--- config.mk ---
export PLATFORM = ihp-sg13g2
export DESIGN_NAME = pipeline_sequencer_flat
export DESIGN_NICKNAME = d
export VERILOG_FILES = /design/src/rtl/pipeline_sequencer_if.sv /design/src/rtl/pipeline_sequencer.sv /design/src/flat_wrapper.sv
export SDC_FILE = /design/constraint.sdc
export NUM_CORES = 1
export LEC_CHECK = 0
export BUFFER_PORTS_ARGS = -buffer_cell sg13g2_buf_2
export CORE_MARGIN = 20
export CORE_UTILIZATION = 45
export CTS_CLUSTER_SIZE = 4
export DETAILED_ROUTE_END_ITERATION = 8
export PLACE_DENSITY_LB_ADDON = 0.15
export REMOVE_ABC_BUFFERS = 1
export SKIP_CTS_REPAIR_TIMING = 1
export SYNTH_ARGS = -nofsm -noshare
export SYNTH_HDL_FRONTEND = slang
export SYNTH_SLANG_ARGS = --single-unit
--- constraint.sdc ---
create_clock -name clk -period 1.75 [get_ports clk]
set_input_delay 0.35 -clock clk [delete_from_list [all_inputs] [get_ports clk]]
set_output_delay 0.35 -clock clk [all_outputs]
set_load 0.05 [all_outputs]
--- src/rtl/pipeline_sequencer_if.sv ---
// pipeline_sequencer_if
// Groups the debug commands, the hazard-detection inputs from ID/EX/MEM and
// the pipeline-register enable/flush outputs of the pipeline sequencer.
//   master : the environment (debug unit + datapath) driving commands and
//            hazard inputs and consuming the enables/flushes.
//   slave  : the sequencer itself.
interface pipeline_sequencer_if;
  logic        start;
  logic        step;
  logic        halt_instr;
  logic [4:0]  id_rs;
  logic [4:0]  id_rt;
  logic        id_uses_rt;
  logic        ex_MemRead;
  logic [4:0]  ex_rt;
  logic        branch_taken;
  logic        pc_enable;
  logic        ifid_enable;
  logic        ifid_flush;
  logic        idex_flush;
  logic        exmem_flush;
  logic        pipe_enable;
  logic        running;
  logic        halted;
  logic [31:0] cycle_count;

  modport master (
    output start, step, halt_instr, id_rs, id_rt, id_uses_rt,
           ex_MemRead, ex_rt, branch_taken,
    input  pc_enable, ifid_enable, ifid_flush, idex_flush, exmem_flush,
           pipe_enable, running, halted, cycle_count
  );

  modport slave (
    input  start, step, halt_instr, id_rs, id_rt, id_uses_rt,
           ex_MemRead, ex_rt, branch_taken,
    output pc_enable, ifid_enable, ifid_flush, idex_flush, exmem_flush,
           pipe_enable, running, halted, cycle_count
  );
endinterface

--- src/rtl/pipeline_sequencer.sv ---
// pipeline_sequencer
// Run/step/halt sequencer and hazard controller for the five-stage MIPS
// pipeline. Drives the PC and IF/ID enables plus the IF/ID, ID/EX and EX/MEM
// flushes; inserts load-use bubbles, squashes wrong-path instructions on a
// taken branch/jump and drains the pipeline after a HALT leaves ID.
// Ports:
//   clk    - system clock, rising edge
//   reset  - asynchronous, active-high reset
//   bus    - pipeline_sequencer_if.slave: debug commands, hazard inputs,
//            enables/flushes, running/halted status, advancing-cycle counter
module pipeline_sequencer #(
  parameter int DRAIN_CYCLES = 4
) (
  input  logic                        clk,
  input  logic                        reset,
  pipeline_sequencer_if.slave         bus
);

  localparam int CNT_W = $clog2(DRAIN_CYCLES + 1);

  typedef enum logic [2:0] {
    S_IDLE   = 3'd0,
    S_RUN    = 3'd1,
    S_STEP   = 3'd2,
    S_DRAIN  = 3'd3,
    S_HALTED = 3'd4
  } state_t;

  state_t             state_q, state_d;
  logic               org_q, org_d;
  logic [CNT_W-1:0]   drain_cnt_q, drain_cnt_d;
  logic [31:0]        cycle_count_q, cycle_count_d;
  logic               running_q, running_d;
  logic               halted_q, halted_d;

  logic lu;
  logic halt_go;
  logic pc_en, ifid_en, ifid_fl, idex_fl, exmem_fl, pipe_en;

  always_comb begin
    lu = bus.ex_MemRead & (bus.ex_rt != 5'd0) &
         ((bus.ex_rt == bus.id_rs) | (bus.id_uses_rt & (bus.ex_rt == bus.id_rt)));
    // HALT only commits when it actually leaves ID this cycle and is not
    // being squashed by a taken branch resolving in MEM.
    halt_go = bus.halt_instr & ~lu & ~bus.branch_taken;

    state_d     = state_q;
    org_d       = org_q;
    drain_cnt_d = drain_cnt_q;
    pc_en       = 1'b0;
    ifid_en     = 1'b0;
    ifid_fl     = 1'b0;
    idex_fl     = 1'b0;
    exmem_fl    = 1'b0;
    pipe_en     = 1'b0;

    if (state_q == S_RUN || state_q == S_STEP || state_q == S_DRAIN) begin
      pipe_en = 1'b1;
      if (bus.branch_taken) begin
        // IF/ID must load to take its bubble, and fetch redirects to target.
        pc_en    = 1'b1;
        ifid_en  = 1'b1;
        ifid_fl  = 1'b1;
        idex_fl  = 1'b1;
        exmem_fl = 1'b1;
      end else if (lu || state_q == S_DRAIN) begin
        // Freeze front end, feed a bubble into EX; back end keeps moving.
        idex_fl = 1'b1;
      end else begin
        pc_en   = 1'b1;
        ifid_en = 1'b1;
      end
    end

    case (state_q)
      S_IDLE: begin
        if (bus.start)     state_d = S_RUN;
        else if (bus.step) state_d = S_STEP;
      end
      S_RUN: begin
        if (halt_go) begin
          state_d     = S_DRAIN;
          org_d       = 1'b1;
          drain_cnt_d = CNT_W'(DRAIN_CYCLES - 1);
        end
      end
      S_STEP: begin
        if (halt_go) begin
          state_d     = S_DRAIN;
          org_d       = 1'b0;
          drain_cnt_d = CNT_W'(DRAIN_CYCLES - 1);
        end else begin
          state_d = S_IDLE;
        end
      end
      S_DRAIN: begin
        // A taken branch here means the HALT was on the wrong path.
        if (bus.branch_taken)        state_d = org_q ? S_RUN : S_IDLE;
        else if (drain_cnt_q == '0)  state_d = S_HALTED;
        else                         drain_cnt_d = drain_cnt_q - CNT_W'(1);
      end
      S_HALTED: state_d = S_HALTED;
      default:  state_d = S_IDLE;
    endcase

    cycle_count_d = (pipe_en && cycle_count_q != 32'hFFFF_FFFF) ?
                    cycle_count_q + 32'd1 : cycle_count_q;
    running_d = (state_d == S_RUN);
    halted_d  = (state_d == S_HALTED);
  end

  always_ff @(posedge clk or posedge reset) begin
    if (reset) begin
      state_q       <= S_IDLE;
      org_q         <= 1'b0;
      drain_cnt_q   <= '0;
      cycle_count_q <= 32'd0;
      running_q     <= 1'b0;
      halted_q      <= 1'b0;
    end else begin
      state_q       <= state_d;
      org_q         <= org_d;
      drain_cnt_q   <= drain_cnt_d;
      cycle_count_q <= cycle_count_d;
      running_q     <= running_d;
      halted_q      <= halted_d;
    end
  end

  assign bus.pc_enable   = pc_en;
  assign bus.ifid_enable = ifid_en;
  assign bus.ifid_flush  = ifid_fl;
  assign bus.idex_flush  = idex_fl;
  assign bus.exmem_flush = exmem_fl;
  assign bus.pipe_enable = pipe_en;
  assign bus.running     = running_q;
  assign bus.halted      = halted_q;
  assign bus.cycle_count = cycle_count_q;

endmodule

--- src/flat_wrapper.sv ---
// flat-port wrapper written by rule: the top's interface ports become plain ports
module pipeline_sequencer_flat 
#(
  parameter int DRAIN_CYCLES = 4
)
  (clk, reset, bus_start, bus_step, bus_halt_instr, bus_id_rs, bus_id_rt, bus_id_uses_rt, bus_ex_MemRead, bus_ex_rt, bus_branch_taken, bus_pc_enable, bus_ifid_enable, bus_ifid_flush, bus_idex_flush, bus_exmem_flush, bus_pipe_enable, bus_running, bus_halted, bus_cycle_count);
  pipeline_sequencer_if bus_i ();
  input  logic clk;
  input  logic reset;
  input wire logic [$bits(bus_i.start)-1:0] bus_start;
  input wire logic [$bits(bus_i.step)-1:0] bus_step;
  input wire logic [$bits(bus_i.halt_instr)-1:0] bus_halt_instr;
  input wire logic [$bits(bus_i.id_rs)-1:0] bus_id_rs;
  input wire logic [$bits(bus_i.id_rt)-1:0] bus_id_rt;
  input wire logic [$bits(bus_i.id_uses_rt)-1:0] bus_id_uses_rt;
  input wire logic [$bits(bus_i.ex_MemRead)-1:0] bus_ex_MemRead;
  input wire logic [$bits(bus_i.ex_rt)-1:0] bus_ex_rt;
  input wire logic [$bits(bus_i.branch_taken)-1:0] bus_branch_taken;
  output wire logic [$bits(bus_i.pc_enable)-1:0] bus_pc_enable;
  output wire logic [$bits(bus_i.ifid_enable)-1:0] bus_ifid_enable;
  output wire logic [$bits(bus_i.ifid_flush)-1:0] bus_ifid_flush;
  output wire logic [$bits(bus_i.idex_flush)-1:0] bus_idex_flush;
  output wire logic [$bits(bus_i.exmem_flush)-1:0] bus_exmem_flush;
  output wire logic [$bits(bus_i.pipe_enable)-1:0] bus_pipe_enable;
  output wire logic [$bits(bus_i.running)-1:0] bus_running;
  output wire logic [$bits(bus_i.halted)-1:0] bus_halted;
  output wire logic [$bits(bus_i.cycle_count)-1:0] bus_cycle_count;
  assign bus_i.start = bus_start;
  assign bus_i.step = bus_step;
  assign bus_i.halt_instr = bus_halt_instr;
  assign bus_i.id_rs = bus_id_rs;
  assign bus_i.id_rt = bus_id_rt;
  assign bus_i.id_uses_rt = bus_id_uses_rt;
  assign bus_i.ex_MemRead = bus_ex_MemRead;
  assign bus_i.ex_rt = bus_ex_rt;
  assign bus_i.branch_taken = bus_branch_taken;
  assign bus_pc_enable = bus_i.pc_enable;
  assign bus_ifid_enable = bus_i.ifid_enable;
  assign bus_ifid_flush = bus_i.ifid_flush;
  assign bus_idex_flush = bus_i.idex_flush;
  assign bus_exmem_flush = bus_i.exmem_flush;
  assign bus_pipe_enable = bus_i.pipe_enable;
  assign bus_running = bus_i.running;
  assign bus_halted = bus_i.halted;
  assign bus_cycle_count = bus_i.cycle_count;
  pipeline_sequencer #(.DRAIN_CYCLES(DRAIN_CYCLES)) u_core (.clk(clk), .reset(reset), .bus(bus_i));
endmodule
Word level (Yosys, flattened, before mapping)
Index checks and enable logic that the tools add are counted.
- reductions and logical operators: 12
- muxes and demuxes: 24
- bitwise operators: 8
- add/subtract/negate cells: 2
- equality and inequality tests: 14
- operator list (kind ; number):
    32-bit by 1-bit adder with 32-bit output, second input constant ; 1
    32-bit != test, second input constant ; 1
    3-bit two-way mux ; 8
    3-bit one-hot mux with 5 select lines ; 1
    1-bit two-way mux ; 12
    5-bit == test ; 2
    3-bit by 1-bit == test with 1-bit output, second input constant ; 2
    3-bit by 2-bit == test with 1-bit output, second input constant ; 2
    3-bit == test, second input constant ; 2
    3-bit logical NOT ; 2
    2-bit by 1-bit != test with 1-bit output, second input constant ; 3
    3-bit one-hot mux with 2 select lines ; 1
    1-bit AND ; 5
    5-bit nonzero test ; 1
    2-bit != test, second input constant ; 2
    4-bit AND reduction ; 1
    2-bit nonzero test ; 2
    1-bit logical OR ; 3
    3-bit AND reduction ; 1
    3-bit by 1-bit subtractor with 3-bit output, second input constant ; 1
    2-bit two-way mux ; 1
    1-bit NOT ; 2
    1-bit one-hot mux with 2 select lines ; 1
    2-bit OR reduction ; 1
    2 further kinds ; 2
- word-level logic and storage cells: 66
- output and inout bits: 40
- bits in registers: 41

Depth between registers and ports, before layout
Gate-level depths: netlist of the first run.
- word-level depth: 10
- mapped depth: 7
- gate-level depth less buffers: 6

Worst setup path before layout of the first run
Ideal clock, no wire load.
- kind: input to output
- start: input port bus_ex_rt[0]
- end: output port bus_pc_enable
- path buffers: 1
- slack: -108 ps
- stages on the path: 6
- data required time: 1400 ps
- data arrival time: 1508 ps
- cells stage by stage: or4_1 > o21ai_1 > or2_1 > a21oi_1 > nor2_1 > buf_1
- cells in the longest elaborated chain, start to end: 8
- ends and longest elaborated chain (element ; RTL line ; text):
    start: declaration ; flat_wrapper.sv:17 ; input wire logic [$bits(bus_i.ex_rt)-1:0] bus_ex_rt;
    5-bit == test ; pipeline_sequencer.sv:42 ; ((bus.ex_rt == bus.id_rs) | (bus.id_uses_rt & (bus.ex_rt == bus.id_rt)));
    1-bit AND ; pipeline_sequencer.sv:42 ;
    1-bit OR ; pipeline_sequencer.sv:42 ;
    1-bit AND * ; pipeline_sequencer.sv:41 ; lu = bus.ex_MemRead & (bus.ex_rt != 5'd0) &
    1-bit logical OR * ; pipeline_sequencer.sv:66 ; end else if (lu || state_q == S_DRAIN) begin
    1-bit two-way mux * (3 in a row) ; n/a ;
    end: declaration ; flat_wrapper.sv:19 ; output wire logic [$bits(bus_i.pc_enable)-1:0] bus_pc_enable;
Mark *: on every way between the ends. The rest lies on a longest branch, timed or not.

Worst setup path after layout of the first run
- start: input port bus_ex_rt[0]
- end: output port bus_pc_enable
- cells in the longest elaborated chain, start to end: 8
- ends and longest elaborated chain (element ; RTL line ; text):
    5-bit == test ; pipeline_sequencer.sv:42 ;
    1-bit AND ; pipeline_sequencer.sv:42 ;
    1-bit OR ; pipeline_sequencer.sv:42 ;
    1-bit AND * ; pipeline_sequencer.sv:41 ;
    1-bit logical OR * ; pipeline_sequencer.sv:66 ;
    1-bit two-way mux * ; pipeline_sequencer.sv:66 ;
    1-bit two-way mux * ; pipeline_sequencer.sv:59 ; if (bus.branch_taken) begin
    1-bit two-way mux * ; pipeline_sequencer.sv:57 ; if (state_q == S_RUN || state_q == S_STEP || state_q == S_DRAIN) begin
Marked as above.

==> summary.txt, run 1 <==
Global route
  – Initial antenna violation count: 0
  – Vias in the first global route: 1724
  – Grt total ovfl: 0
  – Largest net degree at the start of global routing: 9
  – Tot GR Track Use: 0.0554
  – First-pass GRT wire length: 10700 um

Routing
  – WL final: 6670 um
  – Routed Antenna Nets: 0
  – DR WL/cell: 23.5 um
  – Pre-Repair DR Iteration Count: 4
  – Vias: 1630
  – DRT iter0 DRCs: 49
  – Vias per cell: 5.74
  – Drt drc: 0

Critical path
  – Crit Path Max Fanout: 4
  – Startpoint Class: input port
  – Critical path class: in2out
  – Crit. End Element: primary output
  – Critical path origin: bus_ex_rt[0]
  – Reg-to-Reg Start: u_core.bus.cycle_count[10]$_DFFE_PP0P_
  – R2R cell count: 7
  – CP endpoint: bus_pc_enable
  – Arrival @ worst endpoint: 1.26 ns
  – Data required time of the worst path: 1.40 ns
  – Flop-to-flop setup slack: 0.17 ns
  – Reg-to-reg endpoint: u_core.bus.cycle_count[29]$_DFFE_PP0P_

Place
  – Placed Cells: 275
  – Dpl ws: 0.142 ns
  – RePlAce Congestion: 0.582
  – HPWL Detailed: 5400 um
  – PortBufs: 62
  – DP Area: 0.00434 mm^2

Timing
  – Min Tclk post-route: 1.61 ns
  – RSZ-0062 raised after global routing: false
  – Worst-Margin Slew: 0.300 ns
  – Max Slew Vio Count: 0
  – Fin. Hold Viols: 0
  – Worst slew margin: 0.881
  – Setup Skew: 0.00433 ns
  – Final hold slack: 0.289 ns
  – Fmax: 620 MHz
  – Setup ws final: 0.138 ns
  – Max-fanout violation count: 0
  – Final setup viols: 0
  – Fin crit share: 0.921

Layout
  – Register area: 0.00196 mm^2
  – Layout Nets: 309
  – Finished Core Util: 0.567
  – Final instance area: 0.00447 mm^2
  – Area growth, synth to finish: 19.6%
  – Layout fillers: 453
  – Share of layout cells above drive strength 1: 0.278
  – Area occupied by multi-input gates: 0.00169 mm^2
  – Ant diodes: 0
  – Final std cells w/o fill: 284

Pwr
  – Peak supply drop: 0.00447 V
  – Power per Cell Area: 547 mW/mm^2
  – Switching power share of the total: 0.265
  – Clk pwr share: 0.157
  – Pleak: 234 nW
  – Net switching power: 0.000647 W
  – Combinational Power Share: 0.231
  – Share of power burned in registers: 0.612
  – Cell-internal power: 0.00180 W

Synth
  – Cell with the most instances after synthesis: dfrbpq_1
  – Register area share after synthesis: 0.524
  – Largest area contributor in the netlist: dfrbpq_1
  – Unique cell type count in the Yosys netlist: 32
  – Ys Warns: 1
  – Most common flop cell mapped by yosys: dfrbpq_1
  – Cell Area, Synth: 0.00374 mm^2
  – Syn Inst Count: 207
  – Syn Area/Cell: 18.1 um^2
  – Post-synth top cells: dfrbpq_1 (40), xnor2_1 (24), nand2_1 (17)
  – Synthesized flop and latch total: 40
  – Area share of the largest cell type after synthesis: 0.524
  – Largest cells by area after synthesis: dfrbpq_1 (52%), xnor2_1 (9.3%), xor2_1 (5.8%), nand2_1 (3.3%), nand3_1 (3.2%)

Job
  – Max cap viols: 0

Clock tree
  – H-tree Lvls: 3
  – Clock Latency Late Sink: 0.22 ns
  – Reg clk slew, reported paths: 0.04 ns
  – Total CTS buffers: 9
  – Max clock buf depth: 2
  – CTS Sinks: 40
  – Clock Tree Root: buf_4
  – CTS tree: done

Floorplan
  – Area of the die: 0.0172 mm^2
  – Die Wd: 131 um
  – Initial core utilization: 0.474
  – Core ar.: 0.00789 mm^2
  – Tap Cells: 0
  – Floorplan row count: 23
  – IO Count: 63
  – Chip height: 131 um

Worst hold path
  – Hold crit path type: reg2reg

Status
  – Status: finished, final reports clean
[worst max-delay path, stage by stage]
cell and delay (ns):
buf_2 0.08, or4_1 0.21, o21ai_1 0.17, or2_1 0.14, a21oi_1 0.06, nor2_1 0.08
buf_2 0.17
[cells by family after synthesis]
family | synth area share
and+or+nand+nor | 0.251
DFF | 0.524
xor gates and xnor gates | 0.151
AOI/OAI and AO/OA | 0.0451
buffers and inverters | 0.0238
muxes | 0.00485
[power groups by stage]
stage | combinational (W) | clock [W] | sequential (W)
final | 0.000565 | 0.000383 | 0.00150
after global routing | 0.000610 | 0.000430 | 0.00151
after CTS | 0.000574 | 0.000397 | 0.00150
after detailed placement | 0.000571 | 0 | 0.00151
after global placement | 0.000572 | 0 | 0.00151
after floorplan | 0.000253 | 0 | 0.00165
[flip-flops by register name, summed over array words and instances (netlist names)]
register	count
u_core.drain_cnt_q	3
u_core.bus.halted	1
u_core.bus.cycle_count	32
u_core.org_q	1
u_core.state_q	2
u_core.bus.running	1
[layout make-up]
type	count	share of cell area
Clock buffer	9	0.0292
Inverter	8	0.00974
Multi-Input combinational cell	154	0.378
Sequential cell	40	0.438
Timing Repair Buffer	73	0.144
[stage by stage]
stage	setup TNS (ns)	total power (W)
4_1_cts	0	0.00247
6_report	0	0.00244
3_5_place_dp	0	0.00208
5_1_grt	0	0.00255
2_1_floorplan	-0.178	0.00190
3_3_place_gp	0	0.00208
[cells in the final DEF, fill, tap and decap left out, types with 8 or more instances in the layout]
cell type,instances
buf_1,9
buf_2,64
buf_4,9
dfrbpq_1,40
inv_1,8
nand2_1,17
nand3_1,13
nor2_1,12
nor3_1,8
xnor2_1,24
xor2_1,15
[routing by layer]
layer / wire length (um) / part of all wire / track usage / vias up
Metal5: 23 / 0.0034 / 0 / -
Metal1: - / - / - / 892
Metal2: 3190 / 0.48 / 0.120 / 728
Metal4: 10 / 0.0015 / 0 / 2
Metal3: 3440 / 0.52 / 0.103 / 8
[worst min path at each step]
stage,cells after the start,endpoint,slack [ns],startpoint
detailed placement,1,u_core.bus.cycle_count[19]$_DFFE_PP0P_,0.28,u_core.bus.cycle_count[19]$_DFFE_PP0P_
global route,1,u_core.bus.cycle_count[19]$_DFFE_PP0P_,0.30,u_core.bus.cycle_count[19]$_DFFE_PP0P_
CTS,1,u_core.bus.cycle_count[19]$_DFFE_PP0P_,0.29,u_core.bus.cycle_count[19]$_DFFE_PP0P_
floorplan,1,u_core.drain_cnt_q[2]$_DFFE_PP0P_,0.26,u_core.drain_cnt_q[2]$_DFFE_PP0P_
global placement,1,u_core.drain_cnt_q[2]$_DFFE_PP0P_,0.27,u_core.drain_cnt_q[2]$_DFFE_PP0P_
finish,1,u_core.bus.cycle_count[8]$_DFFE_PP0P_,0.29,u_core.bus.cycle_count[8]$_DFFE_PP0P_
(Power assumes the default switching activity.)
==> run 2: changes to the inputs <==
--- a/config.mk
+++ b/config.mk
@@ -11,7 +11,6 @@
 export CTS_CLUSTER_SIZE = 4
 export DETAILED_ROUTE_END_ITERATION = 8
 export PLACE_DENSITY_LB_ADDON = 0.15
-export REMOVE_ABC_BUFFERS = 1
 export SKIP_CTS_REPAIR_TIMING = 1
 export SYNTH_ARGS = -nofsm -noshare
 export SYNTH_HDL_FRONTEND = slang
==> run 2 against run 1 <==
Compared with the run above: clock skew fell by 0.00069 ns; die area unchanged; global-route usage is 0.12 points lower; sequential power about the same; combinational power hardly changed; sequential share of layout area rose by 0.16 points; register-to-register slack hardly changed; critical path depth is 1 higher; non-clock buffer count is 3 lower; first-iteration DRC count grew 78%; highest routed layer is now Metal4; hold slack got worse by 0.012 ns.
==> summary.txt, run 2 (synthesis gave the netlist of run 1 again) <==
Status
  – Status: finished, final reports clean

Floorplan
  – Floorplan row count: 23 (unchanged)
  – IO Count: 63 (unchanged)
  – Initial core utilization: 0.474 (unchanged)
  – Die Wd: 131 um (unchanged)
  – Core ar.: 0.00789 mm^2 (unchanged)
  – Chip height: 131 um (unchanged)
  – Area of the die: 0.0172 mm^2 (unchanged)
  – Tap Cells: 0 (unchanged)

Pwr
  – Power per Cell Area: 548 mW/mm^2 (+0.25%)
  – Total Power: 0.00244 W (-0.11%)
  – Peak supply drop: 0.00503 V (+12%)
  – Pleak: 235 nW (+0.43%)

Critical path
  – Crit Path Max Fanout: 4 (unchanged)
  – Arrival @ worst endpoint: 1.25 ns (about the same)
  – Data required time of the worst path: 1.40 ns (about the same)
  – Critical path class: in2out
  – Startpoint Class: input port
  – Crit. End Element: primary output

Layout
  – Layout Nets: 306 (-0.97%)
  – Share of layout cells above drive strength 1: 0.288 (+0.0101)
  – Commonest non-fill, non-tap cell in the layout: buf_2
  – Most frequent cells in the layout: buf_2 (65), dfrbpq_1 (40), xnor2_1 (24)
  – Ant diodes: 0 (unchanged)
  – Area growth, synth to finish: 19.1%
  – Finished Core Util: 0.565 (-0.00207)
  – Max FFs per register: 32 (unchanged)
  – Layout fillers: 449 (-0.88%)

Clock tree
  – H-tree Lvls: 3 (unchanged)
  – Clock Latency Late Sink: 0.22 ns (about the same)
  – Clock Tree Root: buf_4
  – CTS Sinks: 40 (unchanged)
  – Reg clk slew, reported paths: 0.04 ns (about the same)
  – Total CTS buffers: 9 (unchanged)
  – Max clock buf depth: 2 (unchanged)
  – CTS tree: done

Routing
  – DRT iter0 DRCs: 87 (+78%)
  – Pre-Repair DR Iteration Count: 3 (-1)
  – WL final: 6560 um (-1.7%)
  – Drt drc: 0 (unchanged)
  – Vias: 1573 (-3.5%)
  – DR WL/cell: 23.3 um (-0.67%)
  – Vias per cell: 5.60 (-2.5%)
  – Routed Antenna Nets: 0 (unchanged)

Timing
  – RSZ-0062 raised after global routing: false
  – Worst slew margin: 0.888 (+0.00748)
  – Max-fanout violation count: 0 (unchanged)
  – Setup TNS: 0 ns (unchanged)
  – Worst-Margin Slew: 0.281 ns (-0.0188 ns)
  – Setup Skew: 0.00364 ns (-0.000690 ns)
  – Fin. Hold Viols: 0 (unchanged)
  – Final setup viols: 0 (unchanged)
  – Fin crit share: 0.913 (-0.00817)
  – Min Tclk post-route: 1.60 ns (-0.0143 ns)
  – Max Slew Vio Count: 0 (unchanged)
  – Fmax: 626 MHz (+0.90%)

Place
  – PortBufs: 62 (unchanged)
  – HPWL Detailed: 5280 um (-2.2%)
  – RePlAce Congestion: 0.562 (-3.4%)

Global route
  – Largest net degree at the start of global routing: 9 (unchanged)
  – First-pass GRT wire length: 10300 um (-3.4%)
  – Grt total ovfl: 0 (unchanged)
  – Initial antenna violation count: 0 (unchanged)
  – Vias in the first global route: 1649 (-4.4%)
  – Tot GR Track Use: 0.0542 (-0.00123)

Worst hold path
  – Hold crit path type: reg2reg

Synth
  – Syn_nets: 230

Job
  – Max cap viols: 0 (unchanged)
-- run 2: critical path: stages --
cell	delay, ns
buf_2	0.07
xor2_1	0.11
nor4_1	0.16
a22oi_1	0.14
or2_1	0.15
a21oi_1	0.09
nor2_2	0.05
buf_2	0.14
-- run 2: area by class of cell --
type	instances	area [um^2]	area share
sequential	40	1960	0.440
clock buffer	9	131	0.0293
timing repair buffer	70	626	0.141
inverter	8	43.5	0.00978
multi-input combinational	154	1690	0.380
-- run 2: through the flow --
step / hold slack [ns] / cells / setup WS, ns / instance area, um^2
detailed placement: 0.271 / 272 / 0.151 / 4320
finish: 0.277 / 281 / 0.153 / 4450
CTS: 0.283 / 281 / 0.141 / 4450
global placement: 0.269 / 272 / 0.167 / 4320
floorplan: 0.259 / 207 / 0.0618 / 3740
global route: 0.293 / 281 / 0.0408 / 4450
-- run 2: worst paths after layout --
| check | start | endpoint | slack, ns | cells past startpoint |
|---|---|---|---|---|
| worst min register to register | u_core.drain_cnt_q[2]$_DFFE_PP0P_ | u_core.drain_cnt_q[2]$_DFFE_PP0P_ | 0.28 | 1 |
| max in group asynchronous | reset | u_core.drain_cnt_q[1]$_DFFE_PP0P_ | 0.90 | 4 |
| worst max-delay path | bus_ex_rt[3] | bus_ifid_enable | 0.15 | 8 |
| min in group asynchronous | reset | u_core.bus.cycle_count[3]$_DFFE_PP0P_ | 0.43 | 2 |
| worst max register to register | u_core.bus.cycle_count[9]$_DFFE_PP0P_ | u_core.bus.cycle_count[29]$_DFFE_PP0P_ | 0.17 | 7 |
| worst min-delay path | u_core.drain_cnt_q[2]$_DFFE_PP0P_ | u_core.drain_cnt_q[2]$_DFFE_PP0P_ | 0.28 | 1 |
-- run 2: where the power goes --
| part | internal [W] | switching (W) |
|---|---|---|
| registers | 0.00141 | 0.0000935 |
| logic | 0.000203 | 0.000364 |
| clock network | 0.000188 | 0.000186 |
-- run 2: layer usage --
metal	GRT usage	up-vias	routed length [um]
Metal1	-	884	-
Metal2	0.131	681	3400
Metal3	0.0904	8	3100
Metal4	0	0	62
Metal5	0	-	0
==> run 3: changes to the inputs <==
==> constraint.sdc (replaced) <==
create_clock -name clk -period 1.75 [get_ports clk]
set_input_delay 0.35 -clock clk [delete_from_list [all_inputs] [get_ports clk]]
set_output_delay 0.35 -clock clk [all_outputs]
set_load 0.01 [all_outputs]
==> run 3 against run 2 <==
Compared with the run above: wire length increased by 3.3%; sequential cell count unchanged; core utilization is 0.18 points higher; register-to-register slack hardly changed; die area unchanged; clock-buffer cell count unchanged; final area rose by 0.33%; clock skew about the same; critical endpoint is now u_core.bus.cycle_count[29]$_DFFE_PP0P_.
==> summary.txt, run 3 (synthesis gave the netlist of run 1 again) <==
Floorplan
  – Area of the die: 0.0172 mm^2 (unchanged)
  – Core ar.: 0.00789 mm^2 (unchanged)
  – Tap Cells: 0 (unchanged)
  – Chip height: 131 um (unchanged)
  – Initial core utilization: 0.474 (unchanged)
  – Die Wd: 131 um (unchanged)
  – Floorplan row count: 23 (unchanged)
  – IO Count: 63 (unchanged)

Routing
  – DR WL/cell: 24.0 um (+2.9%)
  – Metal4 Wirelength: 99 um (+60%)
  – DRT iter0 DRCs: 54 (-38%)
  – Metal2 Routed Length: 3830 um (+13%)
  – Vias per cell: 5.64 (+0.79%)
  – Metal3 wire len: 2840 um (-8.4%)
  – Pre-Repair DR Iteration Count: 4 (+1)
  – Routed Antenna Nets: 0 (unchanged)
  – WL final: 6770 um (+3.3%)
  – Drt drc: 0 (unchanged)
  – Vias: 1591 (+1.1%)

Layout
  – Area occupied by multi-input gates: 0.00169 mm^2 (-0.21%)
  – Most frequent cells in the layout: buf_2 (62), dfrbpq_1 (40), xnor2_1 (24)
  – Layout fillers: 429 (-4.5%)
  – Area growth, synth to finish: 19.5%
  – Final std cells w/o fill: 282 (+0.36%)
  – Share of layout cells above drive strength 1: 0.277 (-0.0117)
  – Finished Core Util: 0.567 (+0.00184)
  – Max FFs per register: 32 (unchanged)
  – Layout Nets: 307 (+0.33%)
  – Ant diodes: 0 (unchanged)
  – Final instance area: 0.00447 mm^2 (+0.33%)
  – Commonest non-fill, non-tap cell in the layout: buf_2
  – Register area: 0.00196 mm^2 (unchanged)

Clock tree
  – H-tree Lvls: 3 (unchanged)
  – Total CTS buffers: 9 (unchanged)
  – Clock Tree Root: buf_4
  – CTS Sinks: 40 (unchanged)
  – CTS tree: done
  – Clock Latency Late Sink: 0.22 ns (about the same)
  – Reg clk slew, reported paths: 0.04 ns (about the same)
  – Max clock buf depth: 2 (unchanged)

Critical path
  – Crit-path max cell delay: 0.24 ns (+0.08 ns)
  – Flop-to-flop setup slack: 0.17 ns (about the same)
  – Data required time of the worst path: 1.85 ns (+0.45 ns)
  – Crit path max-delay cell type: dfrbpq_1
  – Crit Path Max Fanout: 6 (+2)
  – Worst path cell trace: and4_2 > nand4_1 > or3_2 > nor3_2 > buf_1 > nand3_1 > xnor2_1
  – Reg-to-reg endpoint: u_core.bus.cycle_count[29]$_DFFE_PP0P_
  – Crit. End Element: flop
  – Arrival @ worst endpoint: 1.69 ns (+0.44 ns)
  – Reg-to-Reg Start: u_core.bus.cycle_count[9]$_DFFE_PP0P_
  – Startpoint Class: flop
  – R2R cell count: 7 (unchanged)
  – Critical path class: reg2reg

Timing
  – Min Tclk post-route: 1.58 ns (-0.0135 ns)
  – Max Slew Vio Count: 0 (unchanged)
  – Final setup viols: 0 (unchanged)
  – RSZ-0062 raised after global routing: false
  – Fmax: 631 MHz (+0.85%)
  – Setup ws final: 0.166 ns (+0.0135 ns)
  – Worst slew margin: 0.889 (about the same)
  – Setup Skew: 0.00343 ns (-0.000209 ns)
  – Worst-Margin Slew: 0.279 ns (-0.00207 ns)
  – Max-fanout violation count: 0 (unchanged)
  – Fin. Hold Viols: 0 (unchanged)
  – Fin crit share: 0.905 (-0.00772)
  – Setup TNS: 0 ns (unchanged)

Pwr
  – Peak supply drop: 0.00672 V (+34%)
  – Pleak: 238 nW (+1.3%)
  – Power per Cell Area: 504 mW/mm^2 (-8.0%)

Place
  – DP Area: 0.00434 mm^2 (+0.34%)
  – PortBufs: 62 (unchanged)
  – RePlAce Congestion: 0.511 (-9.1%)
  – Dpl ws: 0.160 ns (+0.00872 ns)
  – HPWL Detailed: 5520 um (+4.6%)
  – Placed Cells: 273 (+0.37%)

Status
  – Status: finished, final reports clean

Global route
  – Grt total ovfl: 0 (unchanged)
  – Tot GR Track Use: 0.0564 (+0.00216)
  – First-pass GRT wire length: 10700 um (+3.7%)
  – Initial antenna violation count: 0 (unchanged)
  – Largest net degree at the start of global routing: 9 (unchanged)
  – Vias in the first global route: 1693 (+2.7%)

Worst hold path
  – Hold Startpoint: u_core.drain_cnt_q[2]$_DFFE_PP0P_
  – Worst hold endpoint: u_core.drain_cnt_q[2]$_DFFE_PP0P_
  – Hold path cells: 1 (unchanged)
  – Hold crit path type: reg2reg

Job
  – Max cap viols: 0 (unchanged)

Synth
  – Syn_nets: 230 (unchanged)
[run 3: how the worst max path moves through the flow]
stage,to,startpoint,slack [ns],depth (start not counted)
2_1_floorplan,bus_pc_enable,bus_ex_rt[0],0.30,6
3_3_place_gp,u_core.bus.cycle_count[29]$_DFFE_PP0P_,u_core.bus.cycle_count[9]$_DFFE_PP0P_,0.18,7
3_5_place_dp,u_core.bus.cycle_count[29]$_DFFE_PP0P_,u_core.bus.cycle_count[9]$_DFFE_PP0P_,0.16,7
4_1_cts,u_core.bus.cycle_count[29]$_DFFE_PP0P_,u_core.bus.cycle_count[9]$_DFFE_PP0P_,0.15,7
5_1_grt,u_core.bus.cycle_count[29]$_DFFE_PP0P_,u_core.bus.cycle_count[9]$_DFFE_PP0P_,0.06,7
6_report,u_core.bus.cycle_count[29]$_DFFE_PP0P_,u_core.bus.cycle_count[9]$_DFFE_PP0P_,0.17,7
[run 3: report_power, final]
group          total [W]  switching [W]  internal [W]
Sequential       0.00150      0.0000921       0.00141
Combinational   0.000383       0.000183      0.000200
Clock           0.000371       0.000183      0.000188
[run 3: per-stage QoR]
step / power (W) / hold WS (ns)
final: 0.00225 / 0.278
after global routing: 0.00235 / 0.298
after CTS: 0.00227 / 0.283
after detailed placement: 0.00190 / 0.272
after global placement: 0.00190 / 0.271
after floorplan: 0.00173 / 0.259
[run 3: layout make-up]
cell class	instances	area share
clock buffers	9	0.0292
inverters	8	0.00974
repair buffers	71	0.144
multi-input cells	154	0.378
flip-flops and latches	40	0.438
[run 3: critical path: cells and delay by family, from the launching register on]
| family | cells | cell delay [ns] |
|---|---|---|
| XOR/XNOR | 1 | 0.10 |
| flip-flops | 1 | 0.24 |
| buffers and inverters | 1 | 0.18 |
| AND/OR/NAND/NOR | 5 | 0.96 |
[run 3: per-layer routing]
| layer | track usage | vias up | share of wire |
|---|---|---|---|
| Metal1 | - | 890 | - |
| Metal2 | 0.147 | 683 | 0.57 |
| Metal3 | 0.0864 | 18 | 0.42 |
| Metal4 | 0 | 0 | 0.015 |
| Metal5 | 0 | - | 0 |
